===== src/rtl/cmd_parser_if.sv =====
// cmd_parser_if
// Purpose: bundles the byte-receiver handshake and the register-block
//          write port of cmd_parser into one interface.
// Signals:
//   rx_data     [7:0]   received byte
//   rx_valid            one-cycle strobe, rx_data valid
//   rx_ready            parser can accept a byte this cycle
//   master_data [7:0]   payload byte to the register block
//   valid_bus   [N-1:0] one-hot write strobe, bit = frame address
//   frame_err           one-cycle pulse on frame abort
//   err_code    [1:0]   abort cause, held until the next abort
//   overrun             one-cycle pulse when a byte arrives while not ready
// Modports:
//   master - byte source / register-block side (drives rx_*, observes outputs)
//   slave  - the parser itself
interface cmd_parser_if #(
    parameter int N = 26
);
    logic [7:0]   rx_data;
    logic         rx_valid;
    logic         rx_ready;
    logic [7:0]   master_data;
    logic [N-1:0] valid_bus;
    logic         frame_err;
    logic [1:0]   err_code;
    logic         overrun;

    modport master (
        output rx_data, rx_valid,
        input  rx_ready, master_data, valid_bus, frame_err, err_code, overrun
    );

    modport slave (
        input  rx_data, rx_valid,
        output rx_ready, master_data, valid_bus, frame_err, err_code, overrun
    );
endinterface


===== src/rtl/cmd_parser.sv =====
// cmd_parser
// Purpose: decodes host command frames (SYNC 0xAA, ADDR, LEN, payload, CHK),
//          checks address range, length and XOR checksum, buffers the payload
//          and replays it one byte per cycle with a one-hot address strobe.
// Ports:
//   clk    - system clock
//   n_rst  - asynchronous active-low reset
//   bus    - cmd_parser_if.slave (byte input handshake + register-block outputs)
// Parameters:
//   N       - number of register addresses (width of valid_bus)
//   MAX_LEN - maximum payload length / buffer depth
//   TIMEOUT - idle clk cycles tolerated between bytes inside a frame
//
// state  | meaning
// -------+-----------------------------------------------------------
// IDLE   | hunting for SYNC, other bytes silently dropped
// ADDR   | waiting for address byte
// LEN    | waiting for length byte
// DATA   | collecting payload bytes into the buffer
// CHK    | waiting for checksum byte
// PLAY   | replaying buffer to register block, rx_ready low
module cmd_parser #(
    parameter int N       = 26,
    parameter int MAX_LEN = 16,
    parameter int TIMEOUT = 50000
) (
    input  logic         clk,
    input  logic         n_rst,
    cmd_parser_if.slave  bus
);

    localparam int LW = $clog2(MAX_LEN + 1);
    localparam int IW = $clog2(MAX_LEN);
    localparam int TW = $clog2(TIMEOUT + 1);

    localparam logic [7:0]    SYNC     = 8'hAA;
    localparam logic [7:0]    N_B      = 8'(N);
    localparam logic [7:0]    MAX_B    = 8'(MAX_LEN);
    localparam logic [TW-1:0] TMO_LAST = TW'(TIMEOUT - 1);

    localparam logic [1:0] E_ADDR = 2'd0;
    localparam logic [1:0] E_LEN  = 2'd1;
    localparam logic [1:0] E_CHK  = 2'd2;
    localparam logic [1:0] E_TMO  = 2'd3;

    typedef enum logic [2:0] {
        S_IDLE,
        S_ADDR,
        S_LEN,
        S_DATA,
        S_CHK,
        S_PLAY
    } state_t;

    state_t         r_state;
    logic           r_rx_ready;
    logic [7:0]     r_master_data;
    logic [N-1:0]   r_valid_bus;
    logic           r_frame_err;
    logic [1:0]     r_err_code;
    logic           r_overrun;

    logic [7:0]     r_addr;
    logic [7:0]     r_xor;
    logic [LW-1:0]  r_len;
    logic [LW-1:0]  r_cnt;
    logic [LW-1:0]  r_rd;
    logic [TW-1:0]  r_tmo;
    logic [7:0]     r_buf [MAX_LEN];

    logic           w_accept;
    logic           w_in_frame;
    logic           w_tmo_hit;
    logic [N-1:0]   w_onehot;
    logic [LW-1:0]  w_cnt_inc;
    logic [LW-1:0]  w_rd_inc;

    assign w_accept   = bus.rx_valid & r_rx_ready;
    assign w_in_frame = (r_state == S_ADDR) || (r_state == S_LEN) ||
                        (r_state == S_DATA) || (r_state == S_CHK);
    // The counter is compared before it increments, so the abort edge is the
    // one where the count would reach TIMEOUT; a byte in that cycle wins.
    assign w_tmo_hit  = w_in_frame && !w_accept && (r_tmo == TMO_LAST);
    assign w_onehot   = {{(N-1){1'b0}}, 1'b1} << r_addr;
    assign w_cnt_inc  = r_cnt + LW'(1);
    assign w_rd_inc   = r_rd + LW'(1);

    assign bus.rx_ready    = r_rx_ready;
    assign bus.master_data = r_master_data;
    assign bus.valid_bus   = r_valid_bus;
    assign bus.frame_err   = r_frame_err;
    assign bus.err_code    = r_err_code;
    assign bus.overrun     = r_overrun;

    // Payload storage has no reset: contents are only read after being written.
    always_ff @(posedge clk) begin
        if (r_state == S_DATA && w_accept) begin
            r_buf[r_cnt[IW-1:0]] <= bus.rx_data;
        end
    end

    always_ff @(posedge clk or negedge n_rst) begin
        if (!n_rst) begin
            r_state       <= S_IDLE;
            r_rx_ready    <= 1'b1;
            r_master_data <= '0;
            r_valid_bus   <= '0;
            r_frame_err   <= 1'b0;
            r_err_code    <= '0;
            r_overrun     <= 1'b0;
            r_addr        <= '0;
            r_xor         <= '0;
            r_len         <= '0;
            r_cnt         <= '0;
            r_rd          <= '0;
            r_tmo         <= '0;
        end else begin
            r_frame_err   <= 1'b0;
            r_overrun     <= bus.rx_valid & ~r_rx_ready;
            r_valid_bus   <= '0;
            r_master_data <= '0;

            if (w_accept || !w_in_frame) begin
                r_tmo <= '0;
            end else begin
                r_tmo <= r_tmo + TW'(1);
            end

            case (r_state)
                S_IDLE: begin
                    if (w_accept && bus.rx_data == SYNC) begin
                        r_state <= S_ADDR;
                    end
                end
                S_ADDR: begin
                    if (w_accept) begin
                        r_addr <= bus.rx_data;
                        r_xor  <= bus.rx_data;
                        if (bus.rx_data >= N_B) begin
                            r_state     <= S_IDLE;
                            r_frame_err <= 1'b1;
                            r_err_code  <= E_ADDR;
                        end else begin
                            r_state <= S_LEN;
                        end
                    end
                end
                S_LEN: begin
                    if (w_accept) begin
                        if (bus.rx_data == 8'd0 || bus.rx_data > MAX_B) begin
                            r_state     <= S_IDLE;
                            r_frame_err <= 1'b1;
                            r_err_code  <= E_LEN;
                        end else begin
                            r_len   <= bus.rx_data[LW-1:0];
                            r_cnt   <= '0;
                            r_xor   <= r_xor ^ bus.rx_data;
                            r_state <= S_DATA;
                        end
                    end
                end
                S_DATA: begin
                    if (w_accept) begin
                        r_cnt <= w_cnt_inc;
                        r_xor <= r_xor ^ bus.rx_data;
                        if (w_cnt_inc == r_len) begin
                            r_state <= S_CHK;
                        end
                    end
                end
                S_CHK: begin
                    if (w_accept) begin
                        if (bus.rx_data != r_xor) begin
                            r_state     <= S_IDLE;
                            r_frame_err <= 1'b1;
                            r_err_code  <= E_CHK;
                        end else begin
                            // First byte goes out on the very next cycle, so it
                            // is issued here and replay continues from index 1.
                            r_state       <= S_PLAY;
                            r_rx_ready    <= 1'b0;
                            r_valid_bus   <= w_onehot;
                            r_master_data <= r_buf[0];
                            r_rd          <= LW'(1);
                        end
                    end
                end
                S_PLAY: begin
                    if (r_rd == r_len) begin
                        r_state    <= S_IDLE;
                        r_rx_ready <= 1'b1;
                    end else begin
                        r_valid_bus   <= w_onehot;
                        r_master_data <= r_buf[r_rd[IW-1:0]];
                        r_rd          <= w_rd_inc;
                    end
                end
                default: begin
                    r_state    <= S_IDLE;
                    r_rx_ready <= 1'b1;
                end
            endcase

            if (w_tmo_hit) begin
                r_state     <= S_IDLE;
                r_frame_err <= 1'b1;
                r_err_code  <= E_TMO;
            end
        end
    end

endmodule

===== src/flat_wrapper.sv =====
// flat-port wrapper written by rule: the top's interface ports become plain ports
module cmd_parser_flat 
#(
    parameter int N       = 26,
    parameter int MAX_LEN = 16,
    parameter int TIMEOUT = 50000
)
  (clk, n_rst, bus_rx_data, bus_rx_valid, bus_rx_ready, bus_master_data, bus_valid_bus, bus_frame_err, bus_err_code, bus_overrun);
  cmd_parser_if #(.N(N)) bus_i ();
  input  logic clk;
  input  logic n_rst;
  input wire logic [$bits(bus_i.rx_data)-1:0] bus_rx_data;
  input wire logic [$bits(bus_i.rx_valid)-1:0] bus_rx_valid;
  output wire logic [$bits(bus_i.rx_ready)-1:0] bus_rx_ready;
  output wire logic [$bits(bus_i.master_data)-1:0] bus_master_data;
  output wire logic [$bits(bus_i.valid_bus)-1:0] bus_valid_bus;
  output wire logic [$bits(bus_i.frame_err)-1:0] bus_frame_err;
  output wire logic [$bits(bus_i.err_code)-1:0] bus_err_code;
  output wire logic [$bits(bus_i.overrun)-1:0] bus_overrun;
  assign bus_i.rx_data = bus_rx_data;
  assign bus_i.rx_valid = bus_rx_valid;
  assign bus_rx_ready = bus_i.rx_ready;
  assign bus_master_data = bus_i.master_data;
  assign bus_valid_bus = bus_i.valid_bus;
  assign bus_frame_err = bus_i.frame_err;
  assign bus_err_code = bus_i.err_code;
  assign bus_overrun = bus_i.overrun;
  cmd_parser #(.N(N), .MAX_LEN(MAX_LEN), .TIMEOUT(TIMEOUT)) u_core (.clk(clk), .n_rst(n_rst), .bus(bus_i));
endmodule

===== config.mk =====
export PLATFORM = ihp-sg13g2
export DESIGN_NAME = cmd_parser_flat
export DESIGN_NICKNAME = d
export VERILOG_FILES = /design/src/rtl/cmd_parser_if.sv /design/src/rtl/cmd_parser.sv /design/src/flat_wrapper.sv
export SDC_FILE = /design/constraint.sdc
export NUM_CORES = 1
export LEC_CHECK = 0
export ABC_AREA = 1
export BUFFER_PORTS_ARGS = -buffer_cell sg13g2_buf_2
export CORE_MARGIN = 24
export CORE_UTILIZATION = 37
export CTS_CLUSTER_DIAMETER = 100
export CTS_CLUSTER_SIZE = 8
export DETAILED_ROUTE_END_ITERATION = 8
export GPL_ROUTABILITY_DRIVEN = 0
export MAX_ROUTING_LAYER = Metal4
export PLACE_DENSITY_LB_ADDON = 0.25
export SLEW_MARGIN = 30
export SYNTH_ARGS = -nofsm -noshare
export SYNTH_HDL_FRONTEND = slang
export SYNTH_SLANG_ARGS = --single-unit
export TNS_END_PERCENT = 20

===== constraint.sdc =====
create_clock -name clk -period 1.9 [get_ports clk]
set_input_delay 0.475 -clock clk [delete_from_list [all_inputs] [get_ports clk]]
set_output_delay 0.475 -clock clk [all_outputs]
set_load 0.01 [all_outputs]

==> flow_metrics.py, run 1 <==
metrics = {
    "status": {
        "status": "finished, final reports clean",
    },
    "global_routing": {
        "grt_pass1_vias": 8339,
        "grt_max_degree": 9,
        "antenna_found_initial": 0,
        "grt_use_total_pct": 8.76,
        "grt.overflow.total": 0,
        "grt_pass1_wl_um": 55000,
    },
    "route": {
        "vias": 7996,
        "wirelength_um": 35300,
        "drc": 0,
        "postRouteAntennaNets": 0,
        "wl_per_cell_um": 25.4,
        "first_pass_iters": 4,
        "dr.first_iter.drc_count": 350,
        "avgViaCountPerCell": 5.76,
    },
    "worst_setup_path": {
        "timing.rr.start": "u_core.r_rd[1]",
        "worstPathArrival_ps": 1820,
        "cp-start-kind": "register",
        "crit_type": "reg2reg",
        "crit_start": "u_core.r_rd[1]",
        "cp-end-kind": "register",
        "required_ps": 2080,
        "rrSetupSlack_ps": 260,
        "worstReg2RegEnd": "u_core.bus.master_data[7]",
        "worstPathMaxFanout": 8,
        "ff2ff_path_depth": 10,
    },
    "synthesis": {
        "synth_top_cell_by_area": "dfrbpq_1",
        "yosysMostFrequentCell": "dfrbpq_1",
        "yosysSeqAreaShare_pct": 58.1,
        "synth_cell_types": 31,
        "synthFlopType": "dfrbpq_1",
        "syn_avg_cell_area_um2": 16.4,
        "ys_ff_latch": 217,
        "syn_inst": 1115,
        "syn_area_um2": 18300,
        "synth_area_leaders": "dfrbpq_1 (58%), nand2_1 (8.4%), o21ai_1 (8.2%)",
        "ys.warnings.count": 1,
        "ys_top_cells_by_count": "dfrbpq_1 (217), nand2_1 (212), o21ai_1 (166)",
        "synth_top_area_share_pct": 58.1,
    },
    "floorplan": {
        "num_io_pins": 50,
        "die_h_um": 270,
        "die_w_um": 270,
        "n_tap_cell": 0,
        "die_area_um2": 73100,
        "initial_core_util_pct": 37.6,
        "core_area_um2": 48700,
        "placementRows": 58,
    },
    "timing": {
        "relSlewSlack_pct": 85.6,
        "rsz0062_at_grt": "no",
        "setup_violations": 0,
        "drv_fanout": 0,
        "fin_crit_sh_pct": 86.2,
        "finalSetupTns_ps": 0,
        "timing.final.ws_setup_ps": 262,
        "hold_viol_final": 0,
        "max_freq_mhz": 611,
        "drv_slew": 0,
        "period_needed_ps": 1640,
        "skew_ps": 6.63,
        "tightest_slew_ps": 360,
        "whs_ps": 281,
    },
    "placement": {
        "io_buffers": 49,
        "place_ws_ps": 34.6,
        "dp_hpwl_um": 26900,
    },
    "final_layout": {
        "fin_nets": 1400,
        "drive_gt1_share_pct": 9.29,
        "num_antenna_cells": 0,
        "synthToLayoutAreaGrowth_pct": 17.8,
        "fillers": 2938,
    },
    "clock_network": {
        "clk_latency_ps": 310,
        "cts_buffers": 33,
        "clock_path_buffers": 3,
        "tritoncts": "built",
        "clkSinkCount": 217,
        "ctsRootBufferMaster": "buf_8",
        "ctsHoldBuffers": 0,
        "post-cts-setup-buffer-count": 0,
        "cts.reportedPaths.clkPinSlew_ps": 30,
        "ctsResizeCount": 0,
        "htree_levels": 2,
    },
    "pwr": {
        "vdd_drop_max_mv": 10.4,
        "power_density_nw_per_um2": 599,
        "leakagePower_nw": 1800,
    },
    "job": {
        "maxCapViolCount": 0,
    },
    "worst_hold_path": {
        "hp-class": "reg2reg",
        "min-delay-start": "u_core.r_tmo[0]",
        "whs_path_depth": 1,
        "whs_endpoint": "u_core.r_tmo[0]",
    },
}
-- routing by layer --
layer / wire, um / global-route usage, % / vias up / share of wire [%]
Metal1: - / - / 4313 / -
Metal2: 18000 / 14.9 / 3568 / 51
Metal3: 16400 / 10.8 / 115 / 47
Metal4: 883 / 0.0708 / 0 / 2.5
Metal5: 0 / - / - / 0
-- logic make-up (layout without fill, tap and decap cells) --
group                     after synthesis  count (layout)  share of synthesized area [%]
AOI/OAI and AO/OA                     259             259                           13.3
xor gates and xnor gates               19              19                           1.51
buffers and inverters                 126             273                           4.77
DFF                                   217             217                           58.1
other                                   1             128                         0.0396
and+or+nand+nor                       493             493                           22.3
-- critical path: stages (launching register included) --
cell	delay [ps]
dfrbpq_1	230
inv_1	140
nor2_1	100
buf_2	160
buf_2	160
buf_1	170
a21oi_1	100
nand3_1	60
a21oi_1	100
nor3_1	170
a21o_1	120
-- layout by cell type, fill, tap and decap left out --
cell type	n
nand2_1	212
inv_2	3
nor2b_1	22
nor3_1	37
buf_1	107
a21o_1	10
nor4_1	5
nand2_2	9
a22oi_1	18
buf_8	6
nand3b_1	1
tiehi	128
buf_16	29
inv_1	62
o21ai_1	166
nor2_2	5
xnor2_1	8
dfrbpq_1	217
nor2b_2	3
nor2_1	68
nor3_2	6
nand4_1	7
nand3_1	60
and2_1	4
nand2b_1	52
nor4_2	1
nand2b_2	1
buf_4	3
buf_2	62
xor2_1	11
inv_4	1
a221oi_1	3
a21oi_1	62
-- cell type report --
cell class | instances | area, um^2 | share of cell area [%]
clock buffers | 34 | 1430 | 6.65
flip-flops and latches | 217 | 10600 | 49.3
tie cells | 128 | 929 | 4.31
repair buffers | 173 | 1410 | 6.52
inverters | 65 | 365 | 1.69
clock inverters | 1 | 5.44 | 0.0252
multi-input cells | 771 | 6800 | 31.5
-- worst max-delay path by stage --
stage	endpoint	cells past startpoint	slack [ps]
2_1_floorplan	u_core.bus.valid_bus[24]	10	280
3_3_place_gp	u_core.bus.valid_bus[25]	10	70
3_5_place_dp	u_core.bus.valid_bus[24]	10	30
4_1_cts	u_core.bus.master_data[3]	9	270
5_1_grt	u_core.bus.master_data[4]	8	80
6_report	u_core.bus.master_data[7]	10	260
-- state kept, by name, summed over array words and instances, names as in the netlist, 3 cells and up --
register	flops
u_core.r_buf	128
u_core.r_cnt	5
u_core.r_addr	8
u_core.bus.master_data	8
u_core.r_tmo	16
u_core.bus.valid_bus	26
u_core.r_state	3
u_core.r_xor	8
u_core.r_rd	5
u_core.r_len	5
-- per-stage QoR --
step / instance area, um^2 / util (%) / cells / total power, W
floorplan: 19200 / - / 1242 / 0.00852
global placement: 20100 / 41.3 / 1354 / 0.00925
detailed placement: 20100 / 41.3 / 1354 / 0.00927
CTS: 21600 / 44.3 / 1389 / 0.0130
global route: 21600 / 44.3 / 1389 / 0.0134
finish: 21600 / 44.3 / 1389 / 0.0129
-- power breakdown --
part	total (W)	switching, W	internal (W)
clock	0.00371	0.00131	0.00240
sequential	0.00707	0.000239	0.00683
combinational	0.00214	0.00140	0.000739
(Power assumes the default switching activity.)
==> run 2: changes to the inputs <==
==> constraint.sdc (replaced) <==
create_clock -name clk -period 1.3 [get_ports clk]
set_input_delay 0.325 -clock clk [delete_from_list [all_inputs] [get_ports clk]]
set_output_delay 0.325 -clock clk [all_outputs]
set_load 0.01 [all_outputs]
==> flow_metrics.py, run 2 (synthesis gave the netlist of run 1 again) <==
metrics = {
    "worst_setup_path": {
        "cp-start-kind": "register",
        "rrSetupSlack_ps": -50,
        "timing.rr.start": "u_core.r_xor[0]",
        "worstPathArrival_ps": 1520,
        "crit_type": "reg2reg",
        "worstReg2RegEnd": "u_core.bus.valid_bus[12]",
        "required_ps": 1470,
        "cp-end-kind": "register",
        "ff2ff_path_depth": 8,
        "cpMaxStageDelayCell": "nor4_2",
        "crit_chain": "xor2_1 -> nor4_2 -> nand3_1 -> nor2_2 -> nor2_2 -> nor3_2 -> nand2_2 -> nor2b_1",
        "worst-path-buf-inv": 0,
        "max_stage_delay_ps": 190,
        "worstPathMaxFanout": 8,
        "crit_family": "simple AND/OR/NAND/NOR gates",
        "cp_common_cell": "nor2_2",
    },
    "global_routing": {
        "grt.overflow.total": 0,
        "grt_pass1_vias": 8647,
        "grt_max_degree": 9,
        "antenna_found_initial": 0,
        "grt_use_total_pct": 8.85,
        "grt_pass1_wl_um": 56100,
    },
    "final_layout": {
        "final_cells": 1500,
        "fin_nets": 1511,
        "fillers": 2863,
        "seq_area_um2": 10600,
        "synthToLayoutAreaGrowth_pct": 27.8,
        "num_antenna_cells": 0,
        "multiInputGateArea_um2": 7070,
        "final_common_cell": "dfrbpq_1",
        "drive_gt1_share_pct": 18.4,
        "final_cell_mix": "dfrbpq_1 (211), nand2_1 (197), o21ai_1 (166)",
        "largest_reg_flops": 128,
    },
    "timing": {
        "period_needed_ps": 1350,
        "fin_crit_sh_pct": 104,
        "drv_fanout": 0,
        "max_freq_mhz": 740,
        "hold_viol_final": 0,
        "skew_ps": 9.58,
        "tightest_slew_ps": 283,
        "setup_violations": 26,
        "timing.final.ws_setup_ps": -50.8,
        "drv_slew": 0,
        "finalSetupTns_ps": -737,
        "rsz0062_at_grt": "yes",
        "whs_ps": 253,
        "relSlewSlack_pct": 88.7,
    },
    "clock_network": {
        "cts_buffers": 33,
        "clk_latency_ps": 310,
        "tritoncts": "built",
        "clock_path_buffers": 3,
        "ctsRootBufferMaster": "buf_8",
        "ctsHoldBuffers": 0,
        "htree_levels": 2,
        "clkSinkCount": 217,
        "cts.reportedPaths.clkPinSlew_ps": 30,
    },
    "route": {
        "wirelength_um": 36100,
        "metal3_length_um": 16300,
        "vias": 8362,
        "first_pass_iters": 4,
        "dr.first_iter.drc_count": 366,
        "dr.max_layer_used": "Metal4",
        "postRouteAntennaNets": 0,
        "metal4WireLength_um": 574,
        "drc": 0,
        "wl_per_cell_um": 24.1,
        "metal2_length_um": 19300,
        "avgViaCountPerCell": 5.57,
    },
    "worst_hold_path": {
        "whs_path_depth": 4,
        "whs_endpoint": "u_core.bus.overrun",
        "min-delay-start": "bus_rx_valid",
        "hp-class": "in2reg",
    },
    "pwr": {
        "leakagePower_nw": 1710,
        "power_density_nw_per_um2": 844,
        "power_w": 0.0198,
        "vdd_drop_max_mv": 37.7,
    },
    "job": {
        "maxCapViolCount": 0,
    },
    "floorplan": {
        "die_area_um2": 73100,
        "n_tap_cell": 0,
        "core_area_um2": 48700,
        "die_h_um": 270,
        "initial_core_util_pct": 37.6,
        "placementRows": 58,
        "die_w_um": 270,
        "num_io_pins": 50,
    },
    "placement": {
        "dp_hpwl_um": 27500,
        "place_inst": 1448,
        "io_buffers": 49,
    },
    "status": {
        "status": "complete, but fails checks",
        "violations": "setup timing",
    },
}
## run 2: cell types whose count changed in the layout (fill, tap and decap cells not counted), sizes merged
cell	before	now
buf	207	318
## run 2: area by class of cell
class	instances	area share [%]
sequential	217	45.5
multi-input combinational	771	30.2
timing repair buffer	284	12.6
clock buffer	34	6.12
tie	128	3.97
inverter	65	1.62
clock inverter	1	0.0233
## run 2: tightest hold or removal path, stage by stage
cell	delay, ps
buf_2	60
buf_1	60
nand2_1	40
inv_1	40
## run 2: timing repair
item                                    CTS  global route
pin swaps                                 4             5
setup buffers                             3            14
resized for setup                        25            58
endpoints found under the setup margin   56           202
## run 2: report_power, final
part           switching, W  total, W  internal (W)
combinational       0.00233   0.00401       0.00168
clock               0.00191   0.00542       0.00350
sequential         0.000325    0.0103        0.0100
## run 2: worst max path at each step
stage | startpoint | to | cells past startpoint
global placement | bus_rx_data[1] | u_core.bus.valid_bus[19] | 10
finish | u_core.r_xor[0] | u_core.bus.valid_bus[12] | 8
floorplan | bus_rx_data[0] | u_core.bus.valid_bus[24] | 10
detailed placement | bus_rx_data[4] | u_core.bus.valid_bus[12] | 9
CTS | u_core.r_xor[0] | u_core.bus.valid_bus[12] | 8
global route | u_core.r_xor[0] | u_core.bus.valid_bus[13] | 8
## run 2: layer usage
| layer | up-vias | global-route usage, % |
|---|---|---|
| Metal5 | - | - |
| Metal4 | 0 | 0 |
| Metal3 | 103 | 10.6 |
| Metal2 | 3727 | 15.4 |
| Metal1 | 4532 | - |
## run 2: stage by stage
step | area [um^2] | setup WS (ps) | utilization [%]
after floorplan | 19300 | -63.0 | -
after detailed placement | 21500 | -282 | 44.0
final | 23400 | -50.8 | 48.0
after global routing | 23400 | -157 | 48.0
after global placement | 21500 | -244 | 44.0
after CTS | 23000 | -54.7 | 47.3
==> run 3: changes to the inputs <==
--- a/config.mk
+++ b/config.mk
@@ -6,10 +6,10 @@
 export NUM_CORES = 1
 export LEC_CHECK = 0
 export ABC_AREA = 1
-export BUFFER_PORTS_ARGS = -buffer_cell sg13g2_buf_2
+export BUFFER_PORTS_ARGS = -buffer_cell sg13g2_buf_4
 export CORE_MARGIN = 24
 export CORE_UTILIZATION = 37
-export CTS_CLUSTER_DIAMETER = 100
+export CTS_CLUSTER_DIAMETER = 50
 export CTS_CLUSTER_SIZE = 8
 export DETAILED_ROUTE_END_ITERATION = 8
 export GPL_ROUTABILITY_DRIVEN = 0
==> flow_metrics.py, run 3 (synthesis gave the netlist of run 1 again) <==
metrics = {
    "timing": {
        "hold_viol_final": 0,
        "skew_ps": 5.79,
        "timing.final.ws_setup_ps": -37.6,
        "period_needed_ps": 1340,
        "rsz0062_at_grt": "yes",
        "fin_crit_sh_pct": 103,
        "setup_violations": 27,
        "whs_ps": 229,
        "max_freq_mhz": 748,
        "tightest_slew_ps": 297,
        "drv_slew": 0,
        "finalSetupTns_ps": -579,
        "drv_fanout": 0,
        "relSlewSlack_pct": 88.2,
    },
    "global_routing": {
        "grt_pass1_vias": 8852,
        "grt_pass1_wl_um": 57500,
        "grt.overflow.total": 0,
        "grt_max_degree": 9,
        "antenna_found_initial": 0,
        "grt_use_total_pct": 9.18,
    },
    "clock_network": {
        "ctsHoldBuffers": 0,
        "tritoncts": "built",
        "htree_levels": 3,
        "clkSinkCount": 217,
        "ctsRootBufferMaster": "buf_8",
        "clock_path_buffers": 3,
        "cts.reportedPaths.clkPinSlew_ps": 20,
        "clk_latency_ps": 310,
        "cts_buffers": 46,
    },
    "final_layout": {
        "num_antenna_cells": 0,
        "final_cell_mix": "dfrbpq_1 (210), nand2_1 (197), o21ai_1 (166)",
        "final_common_cell": "dfrbpq_1",
        "final_util_pct": 50.3,
        "fillers": 2783,
        "synthToLayoutAreaGrowth_pct": 33.8,
        "fin_nets": 1526,
        "largest_reg_flops": 128,
        "drive_gt1_share_pct": 19.0,
    },
    "route": {
        "vias": 8597,
        "drc": 0,
        "avgViaCountPerCell": 5.58,
        "dr.first_iter.drc_count": 365,
        "postRouteAntennaNets": 0,
        "first_pass_iters": 4,
        "wirelength_um": 37300,
        "wl_per_cell_um": 24.2,
    },
    "worst_setup_path": {
        "crit_chain": "xor2_1 -> nor4_2 -> nand3_1 -> nor2_2 -> nor2_2 -> nor3_2 -> inv_1 -> nor2b_1",
        "worstPathArrival_ps": 1510,
        "required_ps": 1470,
        "cpMaxStageDelayCell": "nor4_2",
        "cp-end-kind": "register",
        "crit_type": "reg2reg",
        "cp_common_cell": "nor2_2",
        "max_stage_delay_ps": 210,
        "cp-start-kind": "register",
        "ff2ff_path_depth": 8,
        "worstPathMaxFanout": 8,
    },
    "worst_hold_path": {
        "hp-class": "in2async",
    },
    "floorplan": {
        "n_tap_cell": 0,
        "initial_core_util_pct": 37.6,
        "die_w_um": 270,
        "die_h_um": 270,
        "num_io_pins": 50,
        "die_area_um2": 73100,
        "placementRows": 58,
        "core_area_um2": 48700,
    },
    "status": {
        "violations": "setup timing",
        "status": "complete, but fails checks",
    },
    "pwr": {
        "leakagePower_nw": 1670,
        "vdd_drop_max_mv": 26.3,
        "power_density_nw_per_um2": 923,
    },
    "placement": {
        "dp_hpwl_um": 28000,
        "io_buffers": 49,
    },
    "job": {
        "maxCapViolCount": 0,
    },
}
[run 3: final cells by class]
class	instances	area, um^2	area share (%)
Sequential cell	217	10600	43.4
Multi-Input combinational cell	771	6990	28.5
Timing Repair Buffer	286	3120	12.7
Clock buffer	56	2320	9.48
Tie cell	128	929	3.79
Inverter	65	379	1.55
Clock inverter	17	123	0.504
[run 3: path summary, 6_finish.rpt]
kind | start | end | slack (ps)
setup / recovery | u_core.r_xor[3] | u_core.bus.valid_bus[7] | -40
hold / removal | n_rst | u_core.r_addr[5] | 230
setup reg to reg | u_core.r_xor[3] | u_core.bus.valid_bus[7] | -40
hold reg to reg | u_core.r_tmo[0] | u_core.r_tmo[0] | 280
max in group asynchronous | n_rst | u_core.r_addr[0] | 630
min in group clk | bus_rx_valid | u_core.bus.overrun | 250
[run 3: what timing repair did]
item | in CTS | in global routing
setup buffers | 1 | 11
gates cloned | 0 | 0
pin swaps | 7 | 13
endpoints found under the setup margin | 43 | 143
resized for setup | 12 | 59
hold endpoints to repair | 0 | 0
[run 3: worst max-delay path: cells and delay by family, from the launching register on]
kind                      cells  cell delay (ps)
buffers and inverters         1              140
DFF                           1              180
xor gates and xnor gates      1              120
and+or+nand+nor               6              770
[run 3: report_power, final]
| group | internal (W) | switching, W |
|---|---|---|
| Clock | 0.00574 | 0.00245 |
| Sequential | 0.0100 | 0.000318 |
| Combinational | 0.00174 | 0.00237 |
[run 3: layer usage]
metal / part of all wire, % / track usage, % / wire (um)
Metal5: 0 / - / 0
Metal4: 2.0 / 0.0885 / 745
Metal3: 46 / 11.3 / 17100
Metal2: 52 / 15.5 / 19500
[run 3: through the flow]
stage / instances / power (W) / setup WS (ps) / cell area, um^2
global route: 1540 / 0.0234 / -140 / 24500
CTS: 1529 / 0.0224 / -32.4 / 24200
detailed placement: 1455 / 0.0142 / -250 / 21700
floorplan: 1242 / 0.0125 / -63.0 / 19300
finish: 1540 / 0.0226 / -37.6 / 24500
global placement: 1455 / 0.0141 / -242 / 21700
